--- src/rtl/operand_fetch_stage_pkg.sv ---
// operand_fetch_stage_pkg
// Shared definitions for the operand fetch stage and the execute ALU:
// default widths, the R-type opcode, the supported funct codes and the
// bit positions of each MIPS instruction field.
// No ports (package).

package operand_fetch_stage_pkg;

    localparam int DATA_W_DEF = 32;
    localparam int REG_N_DEF  = 32;
    localparam int ADDR_W_DEF = 5;
    localparam int CNT_W_DEF  = 16;

    localparam logic [5:0] OPC_RTYPE = 6'b000000;

    localparam logic [5:0] FN_ADD = 6'b100000;
    localparam logic [5:0] FN_SUB = 6'b100010;
    localparam logic [5:0] FN_AND = 6'b100100;
    localparam logic [5:0] FN_OR  = 6'b100101;
    localparam logic [5:0] FN_NOR = 6'b100111;
    localparam logic [5:0] FN_SLT = 6'b101010;

    localparam int OPC_MSB = 31;
    localparam int OPC_LSB = 26;
    localparam int RS_MSB  = 25;
    localparam int RS_LSB  = 21;
    localparam int RT_MSB  = 20;
    localparam int RT_LSB  = 16;
    localparam int RD_MSB  = 15;
    localparam int RD_LSB  = 11;
    localparam int SH_MSB  = 10;
    localparam int SH_LSB  = 6;
    localparam int FN_MSB  = 5;
    localparam int FN_LSB  = 0;

    // An instruction is supported only if it is R-type with one of the
    // six ALU funct codes; everything else is treated as illegal.
    function automatic logic is_legal(input logic [5:0] opc, input logic [5:0] fn);
        logic fn_ok;
        fn_ok = (fn == FN_ADD) || (fn == FN_SUB) || (fn == FN_AND) ||
                (fn == FN_OR)  || (fn == FN_NOR) || (fn == FN_SLT);
        return (opc == OPC_RTYPE) && fn_ok;
    endfunction

endpackage

--- src/rtl/operand_fetch_stage_regfile_2r1w.sv ---
// regfile_2r1w
// Register file with two combinational read ports and one write port.
// Register 0 always reads as zero and ignores writes. A read of the
// register being written in the same cycle returns the write data.
// Ports:
//   clk, rst                  clock, asynchronous active-high reset
//   i_wr_en/addr/data         write port (takes effect on the clock edge)
//   i_rd_addr_a, o_rd_data_a  read port A
//   i_rd_addr_b, o_rd_data_b  read port B

module regfile_2r1w
    import operand_fetch_stage_pkg::*;
#(
    parameter int DATA_W = DATA_W_DEF,
    parameter int REG_N  = REG_N_DEF,
    parameter int ADDR_W = ADDR_W_DEF
) (
    input  logic              clk,
    input  logic              rst,
    input  logic              i_wr_en,
    input  logic [ADDR_W-1:0] i_wr_addr,
    input  logic [DATA_W-1:0] i_wr_data,
    input  logic [ADDR_W-1:0] i_rd_addr_a,
    output logic [DATA_W-1:0] o_rd_data_a,
    input  logic [ADDR_W-1:0] i_rd_addr_b,
    output logic [DATA_W-1:0] o_rd_data_b
);

    logic [DATA_W-1:0] r_regs [REG_N];

    always_ff @(posedge clk or posedge rst) begin
        if (rst) begin
            for (int i = 0; i < REG_N; i++) begin
                r_regs[i] <= '0;
            end
        end else if (i_wr_en && (i_wr_addr != '0)) begin
            r_regs[i_wr_addr] <= i_wr_data;
        end
    end

    // Write-through: the value being written this cycle is visible to readers
    // immediately, so a consumer never has to wait the extra cycle.
    always_comb begin
        o_rd_data_a = r_regs[i_rd_addr_a];
        o_rd_data_b = r_regs[i_rd_addr_b];
        if (i_wr_en && (i_wr_addr == i_rd_addr_a)) o_rd_data_a = i_wr_data;
        if (i_wr_en && (i_wr_addr == i_rd_addr_b)) o_rd_data_b = i_wr_data;
        if (i_rd_addr_a == '0) o_rd_data_a = '0;
        if (i_rd_addr_b == '0) o_rd_data_b = '0;
    end

endmodule

--- src/rtl/operand_fetch_stage.sv ---
// operand_fetch_stage
// Decodes MIPS R-type instructions, reads rs/rt from the register file
// (with writeback bypass), stalls on pending-register hazards and hands
// in1/in2/op/rd to the execute ALU through a registered valid/ready port.
// Ports:
//   clk, rst                      clock, asynchronous active-high reset
//   i_instr_valid, o_instr_ready  upstream handshake; i_instr is the word
//   o_ex_valid, i_ex_ready        downstream handshake
//   o_ex_in1, o_ex_in2            rs and rt values
//   o_ex_op, o_ex_rd              funct code and destination register
//   i_wb_en, i_wb_addr, i_wb_data writeback port
//   o_illegal                     one-cycle pulse per consumed illegal instr
//   o_illegal_cnt                 saturating count of illegal instructions

module operand_fetch_stage
    import operand_fetch_stage_pkg::*;
#(
    parameter int DATA_W = DATA_W_DEF,
    parameter int REG_N  = REG_N_DEF,
    parameter int ADDR_W = ADDR_W_DEF,
    parameter int CNT_W  = CNT_W_DEF
) (
    input  logic              clk,
    input  logic              rst,
    input  logic              i_instr_valid,
    output logic              o_instr_ready,
    input  logic [31:0]       i_instr,
    output logic              o_ex_valid,
    input  logic              i_ex_ready,
    output logic [DATA_W-1:0] o_ex_in1,
    output logic [DATA_W-1:0] o_ex_in2,
    output logic [5:0]        o_ex_op,
    output logic [ADDR_W-1:0] o_ex_rd,
    input  logic              i_wb_en,
    input  logic [ADDR_W-1:0] i_wb_addr,
    input  logic [DATA_W-1:0] i_wb_data,
    output logic              o_illegal,
    output logic [CNT_W-1:0]  o_illegal_cnt
);

    logic [5:0]        w_opc;
    logic [ADDR_W-1:0] w_rs;
    logic [ADDR_W-1:0] w_rt;
    logic [ADDR_W-1:0] w_rd;
    logic [5:0]        w_fn;
    logic              w_unused_shamt;
    logic              w_legal;
    logic [REG_N-1:0]  w_pend_eff;
    logic [REG_N-1:0]  w_pend_next;
    logic              w_hazard;
    logic              w_out_free;
    logic              w_issue;
    logic              w_consume_bad;
    logic [DATA_W-1:0] w_rs_val;
    logic [DATA_W-1:0] w_rt_val;

    logic [REG_N-1:0]  r_pending;
    logic              r_ex_valid;
    logic [DATA_W-1:0] r_ex_in1;
    logic [DATA_W-1:0] r_ex_in2;
    logic [5:0]        r_ex_op;
    logic [ADDR_W-1:0] r_ex_rd;
    logic              r_illegal;
    logic [CNT_W-1:0]  r_illegal_cnt;

    assign w_opc          = i_instr[OPC_MSB:OPC_LSB];
    assign w_rs           = i_instr[RS_MSB:RS_LSB];
    assign w_rt           = i_instr[RT_MSB:RT_LSB];
    assign w_rd           = i_instr[RD_MSB:RD_LSB];
    assign w_fn           = i_instr[FN_MSB:FN_LSB];
    assign w_unused_shamt = ^i_instr[SH_MSB:SH_LSB];
    assign w_legal        = is_legal(w_opc, w_fn);

    regfile_2r1w #(
        .DATA_W (DATA_W),
        .REG_N  (REG_N),
        .ADDR_W (ADDR_W)
    ) u_regfile (
        .clk         (clk),
        .rst         (rst),
        .i_wr_en     (i_wb_en),
        .i_wr_addr   (i_wb_addr),
        .i_wr_data   (i_wb_data),
        .i_rd_addr_a (w_rs),
        .o_rd_data_a (w_rs_val),
        .i_rd_addr_b (w_rt),
        .o_rd_data_b (w_rt_val)
    );

    // A register whose result is being written back this very cycle is no
    // longer a hazard, since the bypass delivers the value in time. The
    // next pending vector applies the clear first so a same-cycle issue to
    // the same register wins.
    always_comb begin
        w_pend_eff  = r_pending;
        w_pend_next = r_pending;
        if (i_wb_en) begin
            w_pend_eff[i_wb_addr]  = 1'b0;
            w_pend_next[i_wb_addr] = 1'b0;
        end
        if (w_issue && (w_rd != '0)) begin
            w_pend_next[w_rd] = 1'b1;
        end
        w_pend_next[0] = 1'b0;
    end

    assign w_hazard   = w_pend_eff[w_rs] | w_pend_eff[w_rt] | w_pend_eff[w_rd];
    assign w_out_free = !r_ex_valid || i_ex_ready;

    // Ready depends only on the instruction word and state, never on
    // i_instr_valid; illegal words are drained without a hazard check.
    assign o_instr_ready = !rst && w_out_free && (!w_legal || !w_hazard);
    assign w_issue       = i_instr_valid && o_instr_ready && w_legal;
    assign w_consume_bad = i_instr_valid && o_instr_ready && !w_legal;

    always_ff @(posedge clk or posedge rst) begin
        if (rst) begin
            r_pending <= '0;
        end else begin
            r_pending <= w_pend_next;
        end
    end

    // Output register: load on issue, drop valid once the ALU has taken the
    // word and nothing replaces it, otherwise hold everything.
    always_ff @(posedge clk or posedge rst) begin
        if (rst) begin
            r_ex_valid <= 1'b0;
            r_ex_in1   <= '0;
            r_ex_in2   <= '0;
            r_ex_op    <= '0;
            r_ex_rd    <= '0;
        end else if (w_issue) begin
            r_ex_valid <= 1'b1;
            r_ex_in1   <= w_rs_val;
            r_ex_in2   <= w_rt_val;
            r_ex_op    <= w_fn;
            r_ex_rd    <= w_rd;
        end else if (i_ex_ready) begin
            r_ex_valid <= 1'b0;
        end
    end

    always_ff @(posedge clk or posedge rst) begin
        if (rst) begin
            r_illegal     <= 1'b0;
            r_illegal_cnt <= '0;
        end else begin
            r_illegal <= w_consume_bad;
            if (w_consume_bad && (r_illegal_cnt != '1)) begin
                r_illegal_cnt <= r_illegal_cnt + 1'b1;
            end
        end
    end

    assign o_ex_valid    = r_ex_valid;
    assign o_ex_in1      = r_ex_in1;
    assign o_ex_in2      = r_ex_in2;
    assign o_ex_op       = r_ex_op;
    assign o_ex_rd       = r_ex_rd;
    assign o_illegal     = r_illegal;
    assign o_illegal_cnt = r_illegal_cnt;

endmodule

--- config.mk ---
export PLATFORM = asap7
export DESIGN_NAME = operand_fetch_stage
export DESIGN_NICKNAME = d
export VERILOG_FILES = /design/src/rtl/operand_fetch_stage_pkg.sv /design/src/rtl/operand_fetch_stage_regfile_2r1w.sv /design/src/rtl/operand_fetch_stage.sv
export SDC_FILE = /design/constraint.sdc
export NUM_CORES = 2
export LEC_CHECK = 0
export BUFFER_PORTS_ARGS = -buffer_cell BUFx2_ASAP7_75t_R
export CAP_MARGIN = 20
export CORE_ASPECT_RATIO = 0.9
export CORE_UTILIZATION = 60
export CORNER = TC
export CTS_CLUSTER_SIZE = 20
export DETAILED_ROUTE_END_ITERATION = 8
export PLACE_DENSITY = 0.86
export SLEW_MARGIN = 5
export SYNTH_ARGS = -nofsm -noshare
export SYNTH_HDL_FRONTEND = slang
export SYNTH_SLANG_ARGS = --single-unit
--- constraint.sdc ---
# times in ps, capacitances in fF
create_clock -name clk -period 6790 [get_ports clk]
set_input_delay 1358 -clock clk [delete_from_list [all_inputs] [get_ports clk]]
set_output_delay 1358 -clock clk [all_outputs]
set_load 0.5 [all_outputs]
# Word-level counts from Yosys, hierarchy flattened
# Cells that the tools add are included.
# Widths: inputs -> output; s select.
# op_classes
order_cmp,10
n_reduce_logical,31
mux,27
n_eq_ne,9
add_sub_neg,1
n_bitwise,8
# op_table
operator,count
$bwmux 1024,1
$mux 32,11
$bmux 32 s5,2
$demux 32 s5,1
$eq 6x6->1 const B,6
$and 32x32->32,1
$not 32->32,1
$or 32x32->32,1
$lt 5x6->1 const B,4
$ge 6x6->1 const B,3
$not 5->6,3
$add 16x1->16 const B,1
$ne 16x16->1 const B,1
$bmux 1 s5,3
$logic_and 1x1->1,14
$demux 1 s5,2
$eq 5x5->1,2
$ge 5x1->1 const B,2
$logic_not 5->1,2
$reduce_bool 5->1,2
$logic_or 1x1->1,7
$mux 1,7
$logic_not 6->1,1
$lt 6x1->1 const B,1
3 further kinds,7
# word_totals
inputBits,74
out_inout_bits,94
reg_bits,1148
word_cells,126

# Logic depth before layout (Yosys ltp)
# depth
word_depth,18
depth_mapped,13

# Modules after synthesis
# From an unflattened synthesis, not the netlist that was laid out.
# unflattened
cells_unflattened,7805
hier_area_um2,1056.540
# by_module_without_submodules
module,n_inst,seq_area_each_um2,cells_each,area_per_inst_um2
regfile_2r1w,1,376.047,6987,943.676
operand_fetch_stage,1,47.006,818,112.864

# Worst setup path after synthesis
# OpenSTA, ideal clock, no wires.
# synth_path
path_type,input -> output
startpoint,in rst
endpoint,out o_instr_ready
t_required_ps,5432.0
path_stages,2
t_arrival_ps,5219.6
setup_slack_ps,212.4
cell_sequence,INVx1 -> AND3x1
# synth_between
elab_chain_len,3
# synth_rtl
element,line,rtl
from (decl),operand_fetch_stage.sv:24,"input logic rst,"
$logic_not 1->1 (no line),--,
$logic_and 1x1->1 (2 in series),operand_fetch_stage.sv:112,assign o_instr_ready = !rst && w_out_free && (!w_legal || !w_hazard);
to (decl),operand_fetch_stage.sv:26,"output logic o_instr_ready,"
# Every way passes these cells.

# Worst setup path in the final report
# layout_path
startpoint,in i_wb_addr[3]
endpoint,out o_instr_ready
# layout_between
elab_chain_len,14
word_cells_on_any_way,19
classes_between,order compare (2); mux (9); bitwise (4); reduce/logical (4)
# layout_rtl
element,line,rtl
from (decl),operand_fetch_stage.sv:35,"input logic [ADDR_W-1:0] i_wb_addr,"
$lt 5x6->1 (implied by the code) or $ge 5x1->1 (tied branches),operand_fetch_stage.sv:98,w_pend_eff[i_wb_addr] = 1'b0;
$logic_and 1x1->1 (implied by the code),operand_fetch_stage.sv:98,
$mux 1 (implied by the code),operand_fetch_stage.sv:98,
$demux 1 s5 *,operand_fetch_stage.sv:98,
$not 32->32 (no line) *,--,
$and 32x32->32 (no line) *,--,
$mux 32 *,operand_fetch_stage.sv:97,if (i_wb_en) begin
$bmux 1 s5,operand_fetch_stage.sv:107,assign w_hazard = w_pend_eff[w_rs] | w_pend_eff[w_rt] | w_pend_eff[w_rd];
$mux 1 (implied by the code),operand_fetch_stage.sv:107,
$or 1x1->1,operand_fetch_stage.sv:107,
$or 1x1->1 *,operand_fetch_stage.sv:107,
$logic_not 1->1 *,operand_fetch_stage.sv:112,
$logic_or 1x1->1 *,operand_fetch_stage.sv:112,
$logic_and 1x1->1 *,operand_fetch_stage.sv:112,
# Mark *: on every way between the ends. The rest lies on a longest branch, timed or not. The select of a mux whose other input is x is not followed.

==> impl_metrics.tcl <==
set metrics [dict create \
    outcome "complete, but fails checks" \
    violations "max-slew violations" \
    path_cells "BUFx2, INVx1, AND4x1, BUFx3, NAND2x1, AO32x1, OA222x2, OA22x2, AOI22x1, AO21x1, AND3x1, BUFx2" \
    cp-end-kind "output pin" \
    min_path_cells 1 \
    antenna_left 0 \
    slew_viol_final 92 \
    crit_top_cell "BUFx2" \
    die_area_um2 1910 \
    cap_violations 0 \
    criticalPathCategory "input port to output pin" \
    synthArstFlopShare 1.00 \
    htreeDepth 3 \
    worst_pin_slew_ps 414 \
    critical-path-top-delay-family "simple AND/OR/NAND/NOR gates" \
    synth.ff_latch_count 1116 \
    holdCritPathClass "flop to flop" \
    cp_slowest_stage_delay_ps 114 \
    grt_pass1_wl_mm 43.1 \
    cts_tree "built" \
    yosys_warnings 1 \
    cts_buffers 67 \
    cts-root-buf "BUFx16f" \
    cts_sinks 1116 \
    hpwl_mm 16.9 \
    fin_nets 8748 \
    yosysMostFrequentCell "NAND2x1" \
    fin_crit_ps 3336 \
    nFillCells 8281 \
    required_ps 5432 \
    cts_resized 0 \
    tns_ps 0 \
    ys_top_cells_by_area "DFFASRHQNx1 (41%), NAND2x1 (15%), OA211x2 (11%), OA21x2 (10%), BUFx2 (5.6%)" \
    num_vias 83100 \
    cp.arrival_ps 1978 \
    cp_max_fo 28 \
    crit_slowest_cell "AND4x1" \
    core_um2 1730 \
    clk_pin_slew_ps 16 \
    finalClockSkew_ps 8.96 \
    drt-initial-drc-count 3149 \
    syn_to_final_growth_pct 5.67 \
    track_usage 0.183 \
    wirelength_mm 30.1 \
    yosysTopAreaCellShare 0.406 \
    insertion_delay_ps 99 \
    ir_drop_mv 0.262 \
    drc 0 \
    critPathLaunchType "input port" \
    portBuffers 162 \
    final_core_util 0.637 \
    reg2regPathDepth 11 \
    path_buf_inv 4 \
    overflow 0 \
    rsz0062_at_grt "no" \
    avgSynthCellArea_um2 0.130 \
    period_share 0.491 \
    multi_input_area_um2 530 \
    hold_viol 0 \
    grt_max_degree 180 \
    rows 146 \
    antenna_cells 0 \
    critical_path_depth 12 \
    power_per_cell_area_nw_per_um2 557 \
    regArea_um2 423 \
    synth-seq-area-share 0.406 \
    synthDistinctLibCells 39 \
    viasPerCell 9.17 \
    synth_ff_type "DFFASRHQNx1" \
    boundaryPins 168 \
    syn_inst 8019 \
    hold_slack_ps 57.6 \
    die_w_um 45.9 \
    finalSetupViolCount 0 \
    drt_pass1_iterations 6 \
    ctsLongestPathBuffers 3 \
    grt_pass1_vias 70200 \
    postCtsSetupBuffers 0 \
    drive_gt1_frac 0.301 \
    ys_top_cells_by_count "NAND2x1 (1791), DFFASRHQNx1 (1116), OA21x2 (1071)" \
    start_util 0.603 \
    place_congestion 0.639 \
    die_h_um 41.5 \
    slew-limit-headroom -0.295 \
    synth_top_cell_by_area "DFFASRHQNx1" \
    p_leak_uw 0.781 \
    syn_area_um2 1040 \
    ctsHoldBuffers 0 \
    fmax_mhz 300 \
    routedWlPerCell_um 3.33 \
]
[layout by cell type, fill, tap and decap left out, types with 10 or more instances in the layout]
cell         netlist  final
NAND2x1         1791   1791
DFFASRHQNx1     1116   1116
TIEHIx1            1   1116
OA21x2          1071   1071
OA211x2          994    994
INVx1            666    657
OR3x1            489    489
AO21x1           442    442
BUFx2            797    168
AND3x1           154    154
OR2x2             84     84
BUFx3             14     78
BUFx24             0     65
OAI21x1           60     60
NOR2x1            55     55
AND2x2            51     51
OR4x1             38     38
BUFx6f             0     35
AO32x1            34     34
AO221x1           33     33
AND4x1            30     30
AOI21x1           15     15
AO22x1            12     12
OR5x1             11     11
XNOR2x2           11     11
AND5x1            10     10
[final timing paths]
kind                                               to           from  slack (ps)
min in group asynchronous       u_regfile.r_regs[701]            rst        1280
worst max-delay path                    o_instr_ready   i_wb_addr[3]        3454
worst min-delay path                       o_ex_op[3]     o_ex_op[3]          58
worst min register to register             o_ex_op[3]     o_ex_op[3]          58
worst max register to register            o_ex_in1[6]  r_pending[21]        6201
max in group asynchronous       u_regfile.r_regs[371]            rst        5061
[logic make-up (layout without fill, tap and decap cells)]
| logic type | Yosys count | count (layout) | synth area share |
|---|---|---|---|
| AO/OA/AOI/OAI | 2689 | 2689 | 0.276 |
| flip-flops | 1116 | 1116 | 0.406 |
| buffers and inverters | 1477 | 1040 | 0.0849 |
| XOR/XNOR | 18 | 18 | 0.00277 |
| other | 1 | 1116 | 0.0000420 |
| AND/OR/NAND/NOR | 2718 | 2718 | 0.230 |
[state kept, by name (all words and copies together) (netlist names)]
| register | count |
|---|---|
| o_illegal | 1 |
| u_regfile.r_regs | 992 |
| o_ex_op | 6 |
| o_ex_in1 | 32 |
| o_ex_in2 | 32 |
| r_pending | 31 |
| o_ex_rd | 5 |
| o_illegal_cnt | 16 |
| o_ex_valid | 1 |
[per-stage QoR]
stage	instance area, um2	setup slack (ps)	std cells	power (uW)
floorplan	1090	212	9134	431
global placement	1070	3485	8968	433
detailed placement	1070	3486	8968	437
CTS	1100	3482	9060	608
global route	1100	3452	9063	625
finish	1100	3454	9063	613
[per-layer routing]
metal  global-route usage  share of wire  wire [um]  vias to the layer above
M7                      0        0.00013          4                        -
M3                  0.356           0.46      13900                    10200
M4                 0.0984           0.25       7420                     1009
M6                0.00395         0.0052        156                        6
M5                 0.0358          0.033        999                       93
M2                  0.415           0.25       7610                    44300
M1                      -              -          -                    27500
[cell type report]
class                   count  share of cell area
inverters                 666              0.0267
well taps                 366             0.00969
tie cells                1116              0.0443
multi-input cells        5425               0.482
flip-flops and latches   1116               0.384
clock inverters             5            0.000702
repair buffers            282              0.0240
clock buffers              87              0.0286
[power by group]
group          total, uW  switching (uW)  internal, uW
Sequential           256            32.1           224
Combinational        183            83.2          99.0
Clock                174            70.1           104
[worst reg2reg max path, stage by stage (launching register included)]
cell and delay (ps):
DFFASRHQNx1 58, INVx1 25, AND2x2 24, AO32x1 24, OA222x2 38, NAND3x1 14, OA221x2 32, AND3x1 21
BUFx3 60, NAND2x1 88, BUFx6f 64, OA21x2 118
No activity file was read; power rests on OpenSTA's default activity.
